===== src/rtl/dms_sim_ctrl_pkg.sv =====
// Shared types and constants for the Ibex demo-system simulation controller.
package dms_sim_ctrl_pkg;

  typedef enum logic [1:0] {
    ST_HOLD    = 2'd0,
    ST_RUN     = 2'd1,
    ST_DONE    = 2'd2,
    ST_TIMEOUT = 2'd3
  } state_e;

  localparam logic [1:0] REG_EXIT    = 2'd0;
  localparam logic [1:0] REG_CONSOLE = 2'd1;
  localparam logic [1:0] REG_CYCLES  = 2'd2;
  localparam logic [1:0] REG_TIMEOUT = 2'd3;

  localparam int unsigned EXIT_CODE_W = 8;

  // Byte-lane merge of a bus write into an existing 32-bit register value.
  function automatic logic [31:0] apply_be(input logic [31:0] old_val,
                                           input logic [31:0] new_val,
                                           input logic [3:0]  be);
    logic [31:0] res;
    res = old_val;
    for (int i = 0; i < 4; i++) begin
      if (be[i]) res[8*i +: 8] = new_val[8*i +: 8];
    end
    return res;
  endfunction

endpackage


===== src/rtl/dms_rst_seq.sv =====
// Reset hold sequencer: counts cycles spent in HOLD and raises go once the
// system reset has been held for ResetHoldCycles cycles.
module dms_rst_seq #(
  parameter int unsigned ResetHoldCycles = 4
) (
  input  logic clk,
  input  logic rst_n,
  input  logic hold,
  output logic go
);

  localparam int unsigned CntW = $clog2(ResetHoldCycles + 1);
  localparam logic [CntW-1:0] HoldLast = CntW'(ResetHoldCycles);

  logic [CntW-1:0] hold_cnt;

  assign go = hold && (hold_cnt == HoldLast);

  always_ff @(posedge clk) begin
    if (!rst_n) begin
      hold_cnt <= '0;
    end else if (!hold) begin
      hold_cnt <= '0;
    end else if (!go) begin
      hold_cnt <= hold_cnt + CntW'(1);
    end
  end

endmodule


===== src/rtl/dms_sim_ctrl.sv =====
// Simulation/bring-up controller: system reset sequencing, run-cycle counting,
// timeout and exit register. Optional console register: DMS_SIM_CTRL_CONSOLE_EN.
module dms_sim_ctrl
  import dms_sim_ctrl_pkg::*;
#(
  parameter int unsigned ResetHoldCycles = 4,
  parameter int unsigned TimeoutDefault  = 500,
  parameter int unsigned CntWidth        = 32
) (
  input  logic                   clk_sys_i,
  input  logic                   rst_sys_ni,
  input  logic                   device_req_i,
  input  logic                   device_we_i,
  input  logic [3:0]             device_be_i,
  input  logic [31:0]            device_addr_i,
  input  logic [31:0]            device_wdata_i,
  output logic                   device_rvalid_o,
  output logic [31:0]            device_rdata_o,
  output logic                   sys_rst_no,
  output logic                   done_o,
  output logic                   pass_o,
  output logic                   timeout_o,
  output logic [EXIT_CODE_W-1:0] exit_code_o,
  output logic [CntWidth-1:0]    cycle_count_o
`ifdef DMS_SIM_CTRL_CONSOLE_EN
  ,
  output logic [7:0]             console_char_o,
  output logic                   console_valid_o
`endif
);

  state_e                 state_q, state_d;
  logic [CntWidth-1:0]    cycle_q, timeout_q;
  logic [EXIT_CODE_W-1:0] exit_code_q;
  logic                   sys_rst_q, rvalid_q;
  logic [31:0]            rdata_q, read_val, timeout_merged;
  logic [1:0]             reg_idx;
  logic                   go, wr_en, exit_wr, timeout_wr, timeout_hit;
  logic                   unused_addr_bits;

  assign reg_idx          = device_addr_i[3:2];
  assign unused_addr_bits = ^{device_addr_i[31:4], device_addr_i[1:0]};

  assign wr_en       = device_req_i && device_we_i && (state_q == ST_RUN);
  assign exit_wr     = wr_en && (reg_idx == REG_EXIT) && device_be_i[0];
  assign timeout_wr  = wr_en && (reg_idx == REG_TIMEOUT);
  assign timeout_hit = (timeout_q != '0) && (cycle_q == timeout_q);
  assign timeout_merged = apply_be(32'(timeout_q), device_wdata_i, device_be_i);

  dms_rst_seq #(
    .ResetHoldCycles(ResetHoldCycles)
  ) u_rst_seq (
    .clk  (clk_sys_i),
    .rst_n(rst_sys_ni),
    .hold (state_q == ST_HOLD),
    .go   (go)
  );

  always_ff @(posedge clk_sys_i) begin
    if (!rst_sys_ni) state_q <= ST_HOLD;
    else             state_q <= state_d;
  end

  // An exit write takes priority over a timeout match in the same cycle.
  always_comb begin
    state_d = state_q;
    unique case (state_q)
      ST_HOLD: if (go) state_d = ST_RUN;
      ST_RUN: begin
        if (exit_wr)          state_d = ST_DONE;
        else if (timeout_hit) state_d = ST_TIMEOUT;
      end
      default: state_d = state_q;
    endcase
  end

  always_ff @(posedge clk_sys_i) begin
    if (!rst_sys_ni) begin
      cycle_q     <= '0;
      timeout_q   <= CntWidth'(TimeoutDefault);
      exit_code_q <= '0;
      sys_rst_q   <= 1'b0;
    end else begin
      if ((state_q == ST_RUN) && (state_d == ST_RUN) && (cycle_q != '1)) begin
        cycle_q <= cycle_q + CntWidth'(1);
      end
      if (timeout_wr) timeout_q <= timeout_merged[CntWidth-1:0];
      if (exit_wr) exit_code_q <= device_wdata_i[EXIT_CODE_W-1:0];
      sys_rst_q <= (state_d == ST_RUN);
    end
  end

`ifdef DMS_SIM_CTRL_CONSOLE_EN
  logic [7:0] console_char_q;
  logic       console_valid_q, console_wr;

  assign console_wr = wr_en && (reg_idx == REG_CONSOLE) && device_be_i[0];

  always_ff @(posedge clk_sys_i) begin
    if (!rst_sys_ni) begin
      console_char_q  <= '0;
      console_valid_q <= 1'b0;
    end else begin
      console_valid_q <= console_wr;
      if (console_wr) console_char_q <= device_wdata_i[7:0];
    end
  end

`ifndef SYNTHESIS
  always_ff @(posedge clk_sys_i) begin
    if (rst_sys_ni && console_wr) $write("%c", device_wdata_i[7:0]);
  end
`endif

  assign console_char_o  = console_char_q;
  assign console_valid_o = console_valid_q;
`endif

  always_comb begin
    read_val = '0;
    unique case (reg_idx)
      REG_EXIT:    read_val = 32'(exit_code_q);
`ifdef DMS_SIM_CTRL_CONSOLE_EN
      REG_CONSOLE: read_val = {24'b0, console_char_q};
`else
      REG_CONSOLE: read_val = '0;
`endif
      REG_CYCLES:  read_val = 32'(cycle_q);
      REG_TIMEOUT: read_val = 32'(timeout_q);
      default:     read_val = '0;
    endcase
  end

  // Every request is answered one cycle later; writes return zero data.
  always_ff @(posedge clk_sys_i) begin
    if (!rst_sys_ni) begin
      rvalid_q <= 1'b0;
      rdata_q  <= '0;
    end else begin
      rvalid_q <= device_req_i;
      rdata_q  <= (device_req_i && !device_we_i) ? read_val : '0;
    end
  end

  assign device_rvalid_o = rvalid_q;
  assign device_rdata_o  = rdata_q;
  assign sys_rst_no      = sys_rst_q;
  assign done_o          = (state_q == ST_DONE) || (state_q == ST_TIMEOUT);
  assign timeout_o       = (state_q == ST_TIMEOUT);
  assign pass_o          = (state_q == ST_DONE) && (exit_code_q == '0);
  assign exit_code_o     = exit_code_q;
  assign cycle_count_o   = cycle_q;

endmodule


===== config.mk =====
export PLATFORM = asap7
export DESIGN_NAME = dms_sim_ctrl
export DESIGN_NICKNAME = d
export VERILOG_FILES = /design/src/rtl/dms_sim_ctrl_pkg.sv /design/src/rtl/dms_rst_seq.sv /design/src/rtl/dms_sim_ctrl.sv
export SDC_FILE = /design/constraint.sdc
export NUM_CORES = 1
export LEC_CHECK = 0
export BUFFER_PORTS_ARGS = -buffer_cell BUFx2_ASAP7_75t_R
export CORE_MARGIN = 0.5
export CORE_UTILIZATION = 56
export CORNER = BC
export DETAILED_ROUTE_END_ITERATION = 10
export GPL_ROUTABILITY_DRIVEN = 0
export GPL_TIMING_DRIVEN = 0
export PLACE_DENSITY = 0.88
export SYNTH_ARGS = -nofsm -noshare
export SYNTH_HDL_FRONTEND = slang
export SYNTH_SLANG_ARGS = --single-unit

===== constraint.sdc =====
# times in ps, capacitances in fF
create_clock -name clk_sys_i -period 260 [get_ports clk_sys_i]
set_input_delay 78 -clock clk_sys_i [delete_from_list [all_inputs] [get_ports clk_sys_i]]
set_output_delay 78 -clock clk_sys_i [all_outputs]
set_load 5 [all_outputs]

==> results.cfg, run 1 <==
[synthesis]
postSynthAreaPerCell_um2 = 0.1296
synth.ff_latch_count = 111
synthDistinctLibCells = 34
ys_seq_area_frac = 0.3790
netlist_area_um2 = 85.41
synth_cells = 659
synth_fp_nets = 731
yosys_warnings = 1

[timing]
tightestPinTransition_ps = 66.13
setup_viol = 0
tns_ps = 0
drv_slew = 0
final_hold_viol_count = 0
timing.fmax_ghz = 3.895
finClkSkew_ps = 4.239
finalCriticalPeriod_ps = 256.8
timing.final.crit_share = 0.9875
rsz0062_at_grt = no
max-slew-margin-rel = 0.7934

[cells_and_area]
diodes = 0
layout_commonest_cell = BUFx2
area_growth_pct = 15.91
drive_gt1_frac = 0.4383
final_cell_mix = 146 x BUFx2, 101 x DFFHQNx1, 91 x INVx1
nets = 862

[clocking]
cts_tree = built
clk_latency_ps = 52
cts_made_buffers = 9
cts_sinks = 111
clk_pin_slew_worst_paths_ps = 23
cts_buffer_depth = 2
clockRootBuffer = BUFx4
h-tree-depth = 3

[route]
remaining_drc_errors = 0
dr.pass1.iters = 5
avgViaCountPerCell = 7.672
wl_m2_um = 652
dr_wl_m3_um = 1010
drt-initial-drc-count = 158
vias = 6782
m4_length_um = 270
finalWirelength_um = 2020
wl_per_cell_um = 2.285
ant_nets = 0

[placed_design]
io_buffers = 118
hpwl_um = 1563

[worst_setup_path]
rr_endpoint = cycle_count_o[21]
rrSetupSlack_ps = 3
reg2reg_from = timeout_q[12]
startpoint = timeout_q[12]
cp-start-kind = flop
worstSetupPathType = reg2reg
cp_data_required_time_ps = 303
cp-end-kind = flop
crit_arrival_ps = 300
ff2ff_path_depth = 7
worstPathMaxFanout = 10

[grt]
grt_pass1_wl_um = 3089
overflow = 0
grt.total_usage = 0.1385
grt_start_max_net_pins = 20
grt_pass1_vias = 6311

[hold_path]
hold_class = in2reg
hold_end = device_rvalid_o
min_path_cells = 2
hp-start = device_req_i

[floorplan]
dieWidth_um = 13.35
die_h_um = 13.35
row_count = 45
die_area_um2 = 178.2
initial_core_util = 0.5735
ios = 149
core_um2 = 148.9

[flow_run]
maxCapViolCount = 0

[power]
leakagePower_nw = 68.97
power_density_nw_per_um2 = 11540
ir_drop_mv = 3.512
finalPower_w = 0.001142

[run_status]
outcome = complete, no violations
-- stage by stage --
stage,std cells,util,instance area (um^2),setup WS (ps),hold slack (ps)
2_1_floorplan,659,-,85.41,16.72,42.96
6_report,884,0.6647,99.00,3.238,42.34
3_5_place_dp,867,0.6489,96.64,-19.22,45.35
3_3_place_gp,867,0.6489,96.64,-18.05,45.15
4_1_cts,882,0.6625,98.66,0.2428,41.68
5_1_grt,884,0.6647,99.00,0.3574,40.50
-- power breakdown --
part | total, W | internal, W | leakage (nW) | switching [W]
sequential | 0.000656 | 0.000649 | 18.5 | 0.00000680
combinational | 0.0000913 | 0.0000399 | 48.9 | 0.0000513
clock | 0.000395 | 0.000186 | 1.64 | 0.000209
total | 0.00114 | 0.000875 | 69.0 | 0.000267
-- Yosys cell counts --
cell type  number  area share
OR2x2          10       0.010
BUFx3           3      0.0031
AO22x1          2      0.0031
XOR2x2         25       0.047
BUFx6f          6       0.010
NOR3x1          5      0.0094
NAND2x1        83       0.085
AO31x2          1      0.0027
OR3x1          15       0.015
AND3x2          3      0.0036
AND2x2         10       0.010
XOR2x1          2      0.0041
NAND3x2         2      0.0068
OA31x2          5       0.013
AND5x1          9       0.012
OR5x1           3      0.0041
NOR2x1         16       0.016
INVx1          92       0.047
OR5x2           1      0.0015
AOI211x1        3      0.0061
OA21x2         16       0.019
AO21x1         37       0.038
AND3x1         17       0.017
AOI21x1         9       0.012
AOI22x1         1      0.0017
OR4x1          16       0.019
XNOR2x2        16       0.030
OA211x2        74        0.10
OAI21x1         1      0.0014
BUFx2          29       0.025
AO221x1         2      0.0034
AND4x1         32       0.038
DFFHQNx1      111        0.38
OAI22x1         2      0.0034
-- worst max-delay path: stages, from the launching register on --
cell and delay (ps):
DFFHQNx2 56, XOR2x2 25, OR4x1 29, OR4x1 28, OR5x2 49, BUFx6f 23, NAND3x2 14, AND3x2 22
-- metal layers --
layer | share of wire | global-route usage
M2 | 0.32 | 0.3024
M3 | 0.50 | 0.2915
M4 | 0.13 | 0.03274
M5 | 0.042 | 0.04331
M6 | 0.00099 | 0
M7 | 0 | 0
-- flip-flops by register name, indices dropped and copies added, names as in the netlist --
signal / count
state_q: 2
sys_rst_no: 1
u_rst_seq.hold_cnt: 3
cycle_count_o: 32
timeout_q: 32
device_rdata_o: 32
device_rvalid_o: 1
exit_code_o: 8
-- worst max-delay path by stage --
stage / cells after the start / slack, ps / to
2_1_floorplan: 7 / 17 / cycle_count_o[8]
3_3_place_gp: 7 / -18 / timeout_q[17]
3_5_place_dp: 7 / -19 / timeout_q[17]
4_1_cts: 8 / 0.2 / timeout_q[17]
5_1_grt: 7 / 0.4 / cycle_count_o[8]
6_report: 7 / 3 / cycle_count_o[21]
-- logic make-up (layout without fill, tap and decap cells) --
family,after synthesis,count (layout),synth area share
DFF,111,111,0.3790
and+or+nand+nor,222,222,0.2497
buffers and inverters,130,265,0.08518
AOI/OAI and AO/OA,153,153,0.2050
xor gates and xnor gates,43,43,0.08109
-- area by class of cell --
type	count	area, um^2
sequential	111	32.51
multi-input combinational	418	45.78
clock buffer	14	1.895
buffer	37	3.178
clock inverter	1	0.07290
inverter	92	4.053
timing repair buffer	121	8.879
fill	748	49.94
tap	90	2.624
-- what timing repair did --
| item | CTS | global route |
|---|---|---|
| setup buffers | 1 | 2 |
| resized for setup | 3 | 11 |
| pin swaps | 0 | 0 |
| endpoints found under the hold margin | 0 | 0 |
| hold buffers | 0 | 0 |
| endpoints found under the setup margin | 2 | 17 |
Note: power is estimated with default switching activity, not from simulation.
==> inputs of run 2 (changes only) <==
--- a/config.mk
+++ b/config.mk
@@ -5,14 +5,16 @@
 export SDC_FILE = /design/constraint.sdc
 export NUM_CORES = 1
 export LEC_CHECK = 0
-export BUFFER_PORTS_ARGS = -buffer_cell BUFx2_ASAP7_75t_R
+export BUFFER_PORTS_ARGS = -buffer_cell BUFx3_ASAP7_75t_R
 export CORE_MARGIN = 0.5
 export CORE_UTILIZATION = 56
 export CORNER = BC
+export CTS_CLUSTER_DIAMETER = 50
 export DETAILED_ROUTE_END_ITERATION = 10
 export GPL_ROUTABILITY_DRIVEN = 0
 export GPL_TIMING_DRIVEN = 0
 export PLACE_DENSITY = 0.88
+export REMOVE_ABC_BUFFERS = 1
 export SYNTH_ARGS = -nofsm -noshare
 export SYNTH_HDL_FRONTEND = slang
 export SYNTH_SLANG_ARGS = --single-unit
==> results.cfg, run 2 (synthesis results as in run 1) <==
[run_status]
outcome = complete, no violations

[floorplan]
ios = 149
core_um2 = 148.9
initial_core_util = 0.5735
dieWidth_um = 13.35
die_area_um2 = 178.2
row_count = 45
die_h_um = 13.35

[timing]
timing.fmax_ghz = 3.857
max-slew-margin-rel = 0.5618
tightestPinTransition_ps = 140.2
finalWorstSetupSlack_ps = 0.7044
timing.final.crit_share = 0.9973
rsz0062_at_grt = no
finalCriticalPeriod_ps = 259.3
final_hold_viol_count = 0
drv_slew = 0
finClkSkew_ps = 3.826
setup_viol = 0

[power]
p_sw_frac = 0.2395
power.internal_w = 0.0008599
finalPower_w = 0.001131
ir_drop_mv = 3.915
power_density_nw_per_um2 = 11340
comb_power_share = 0.084
power_frac_clock = 0.335
switchingPower_w = 0.0002709
power_frac_seq = 0.581
leakagePower_nw = 71.24

[cells_and_area]
drive_gt1_frac = 0.4315
nets = 842
final_cell_mix = 131 x BUFx3, 101 x DFFHQNx1, 90 x INVx1
area_growth_pct = 16.78
diodes = 0
layout_commonest_cell = BUFx3

[worst_setup_path]
cp-end-kind = flop
crit_arrival_ps = 302
cp_data_required_time_ps = 302
startpoint = device_addr_i[2]
cpPeakStageDelay_ps = 38
cp-start-kind = primary input
rr_endpoint = cycle_count_o[21]
worstSetupPathType = in2reg
crit_family = simple AND/OR/NAND/NOR gates
reg2reg_from = cycle_count_o[9]
crit_end = cycle_count_o[26]
path_cells = BUFx5 > INVx3 > AND3x4 > AOI21x1 > BUFx6f > AND4x1 > AND5x1 > OA21x2
crit_cells = 8
rrSetupSlack_ps = 2
ff2ff_path_depth = 7
worstPathMaxFanout = 49
cp_slowest_cell = AND4x1
cp_num_buf_inv = 3

[route]
wl_per_cell_um = 2.348
avgViaCountPerCell = 7.778
drt-initial-drc-count = 250
ant_nets = 0
dr.pass1.iters = 4
vias = 6720
finalWirelength_um = 2029
remaining_drc_errors = 0

[clocking]
clk_pin_slew_worst_paths_ps = 23
cts_hold_buffers = 0
h-tree-depth = 3
clk_latency_ps = 51
cts_made_buffers = 9
cts_tree = built
cts_buffer_depth = 2
clockRootBuffer = BUFx4
cts_sinks = 111

[placed_design]
hpwl_um = 1406
io_buffers = 118
dp_slack_ps = -131.9

[grt]
grt_pass1_wl_um = 3126
grt.total_usage = 0.1387
overflow = 0
grt_start_max_net_pins = 63
grt_pass1_vias = 6338

[hold_path]
hold_class = in2reg

[flow_run]
maxCapViolCount = 0
-- run 2: cell count changes in the layout (fill, tap and decap cells not counted), sizes merged --
cell	before	now
BUF	172	148
OR5	4	7
AOI21	9	10
-- run 2: worst register-to-register path, stage delays in order (launching register included) --
cell      delay (ps)
DFFHQNx1          58
XOR2x2            26
OR4x1             26
OR4x1             37
OR5x2             39
BUFx6f            19
NAND3x2           21
AND3x2            23
-- run 2: area by class of cell --
type                    instances  area, um^2
fillers                       738       49.19
flip-flops and latches        111       32.51
inverters                      92       4.082
well taps                      90       2.624
repair buffers                134       11.87
clock inverters                 1      0.1021
multi-input cells             422       46.82
clock buffers                  14       1.735
-- run 2: power groups by stage --
| stage | Combinational (W) | Clock (W) | Sequential [W] |
|---|---|---|---|
| final | 0.0000949 | 0.000379 | 0.000657 |
| after global routing | 0.0000980 | 0.000393 | 0.000657 |
| after CTS | 0.0000907 | 0.000378 | 0.000657 |
| after detailed placement | 0.0000897 | 0 | 0.000684 |
| after global placement | 0.0000884 | 0 | 0.000684 |
| after floorplan | 0.0000456 | 0 | 0.000683 |
-- run 2: routing by layer --
metal  wire, um  track usage  part of all wire
M2          669       0.2992              0.33
M3         1029       0.2848              0.51
M4          240      0.03790              0.12
M5           89      0.05173             0.044
M6            0            0                 0
M7            0            0                 0
-- run 2: how the worst min path moves through the flow --
stage                       from           endpoint  slack, ps  depth (start not counted)
2_1_floorplan  cycle_count_o[13]  cycle_count_o[13]         43                          1
4_1_cts             device_req_i    device_rvalid_o         38                          2
3_3_place_gp   cycle_count_o[13]  cycle_count_o[13]         45                          1
6_report            device_req_i    device_rvalid_o         40                          2
5_1_grt             device_req_i    device_rvalid_o         38                          2
3_5_place_dp   cycle_count_o[13]  cycle_count_o[13]         45                          1
-- run 2: per-stage QoR --
stage / std cells / hold slack [ps] / instance area (um^2) / TNS, ps / util
finish: 864 / 39.78 / 99.74 / 0 / 0.6697
global route: 864 / 37.52 / 99.74 / 0 / 0.6697
CTS: 852 / 38.20 / 98.28 / 0 / 0.6599
detailed placement: 829 / 44.79 / 95.11 / -5532 / 0.6386
global placement: 829 / 44.68 / 95.11 / -5173 / 0.6386
floorplan: 621 / 42.97 / 82.16 / -452.6 / -
-- run 2: what timing repair did --
item,4_1_cts,5_1_grt
setup buffers,4,12
hold endpoints to repair,0,0
endpoints found under the setup margin,67,42
pin swaps,3,1
resized for setup,17,11
gates cloned,4,0
==> inputs of run 3 (changes only) <==
==> constraint.sdc (replaced) <==
# times in ps, capacitances in fF
create_clock -name clk_sys_i -period 260 [get_ports clk_sys_i]
set_input_delay 78 -clock clk_sys_i [delete_from_list [all_inputs] [get_ports clk_sys_i]]
set_output_delay 78 -clock clk_sys_i [all_outputs]
set_load 2 [all_outputs]
==> results.cfg, run 3 (synthesis results as in run 1) <==
[run_status]
outcome = complete, no violations

[floorplan]
row_count = 45
initial_core_util = 0.5735
die_h_um = 13.35
ios = 149
dieWidth_um = 13.35
die_area_um2 = 178.2
core_um2 = 148.9

[route]
wl_per_cell_um = 2.364
avgViaCountPerCell = 7.872
finalWirelength_um = 2028
dr.pass1.iters = 4
dr_wl_m3_um = 1030
remaining_drc_errors = 0
m4_length_um = 237
ant_nets = 0
top_layer = M6
vias = 6754
wl_m2_um = 667
drt-initial-drc-count = 194

[timing]
drv_slew = 0
timing.final.crit_share = 0.9898
tns_ps = 0
final_hold_viol_count = 0
finClkSkew_ps = 3.933
timing.fmax_ghz = 3.886
max-slew-margin-rel = 0.5586
setup_viol = 0
rsz0062_at_grt = no
finalCriticalPeriod_ps = 257.3
tightestPinTransition_ps = 141.2

[worst_setup_path]
cp-end-kind = flop
rrSetupSlack_ps = 3
cp_data_required_time_ps = 302
crit_arrival_ps = 300
worstSetupPathType = reg2reg
cp-start-kind = flop
worstPathMaxFanout = 19

[cells_and_area]
final_cell_mix = 125 x BUFx3, 101 x DFFHQNx1, 90 x INVx1
n_fill_cell = 749
layout_commonest_cell = BUFx3
fin_cells = 858
area_growth_pct = 16.17
nets = 836
diodes = 0
drive_gt1_frac = 0.4271

[grt]
grt_start_max_net_pins = 63
grt_pass1_wl_um = 3126
overflow = 0
grt_pass1_vias = 6338
grt.total_usage = 0.1387

[power]
ir_drop_mv = 4.177
leakagePower_nw = 70.47
power_density_nw_per_um2 = 11340

[placed_design]
hpwl_um = 1406
dpl.cell_count = 829
io_buffers = 118

[clocking]
cts_hold_buffers = 0
clk_latency_ps = 51
cts_made_buffers = 9
cts_buffer_depth = 2
clockRootBuffer = BUFx4
h-tree-depth = 3
clk_pin_slew_worst_paths_ps = 24
cts_tree = built
cts_sinks = 111

[hold_path]
hold_class = in2reg

[flow_run]
maxCapViolCount = 0
run 3: power breakdown:
part           leakage (nW)  internal (W)  switching, W  total [W]
Clock                  1.48      0.000166      0.000213   0.000378
Sequential             18.5      0.000649    0.00000796   0.000657
Combinational          50.5     0.0000432     0.0000456  0.0000889
run 3: path summary, 6_finish.rpt:
kind / cells after the start / from / endpoint
hold / removal: 2 / device_req_i / device_rvalid_o
setup / recovery: 6 / cycle_count_o[9] / cycle_count_o[21]
hold reg to reg: 1 / cycle_count_o[13] / cycle_count_o[13]
setup reg to reg: 6 / cycle_count_o[9] / cycle_count_o[21]
run 3: routing by layer:
layer  GRT usage  vias up
M3        0.2848      587
M2        0.2992     3542
M1             -     2490
M5       0.05173        4
M6             0        0
M7             0        -
M4       0.03790      131
run 3: per-stage QoR:
step / util / worst slack (ps) / power (W) / hold slack [ps] / cell area [um^2]
2_1_floorplan: - / -23.30 / 0.0007243 / 42.97 / 82.16
3_3_place_gp: 0.6386 / -128.2 / 0.0007678 / 44.68 / 95.11
3_5_place_dp: 0.6386 / -131.9 / 0.0007696 / 44.79 / 95.11
4_1_cts: 0.6599 / 2.845 / 0.001121 / 38.20 / 98.28
5_1_grt: 0.6662 / 0.4997 / 0.001142 / 37.19 / 99.22
6_report: 0.6662 / 2.661 / 0.001125 / 38.75 / 99.22
run 3: repair_timing:
action	4_1_cts	5_1_grt
resized for setup	17	11
endpoints found under the setup margin	67	42
pin swaps	3	2
setup buffers	4	6
cloned	4	0
run 3: layout make-up:
class	instances	area [um^2]	area share
Multi-Input combinational cell	422	46.82	0.4719
Clock buffer	14	1.735	0.01749
Inverter	92	4.082	0.04115
Sequential cell	111	32.51	0.3277
Timing Repair Buffer	128	11.34	0.1143
Tap cell	90	2.624	0.02645
Clock inverter	1	0.1021	0.001029
run 3: worst max-delay path: stages (launching register included):
cell and delay (ps):
DFFHQNx1 57, OR5x1 42, OR3x1 28, OA31x2 35, AND5x1 38, NAND3x2 20, AND3x2 23
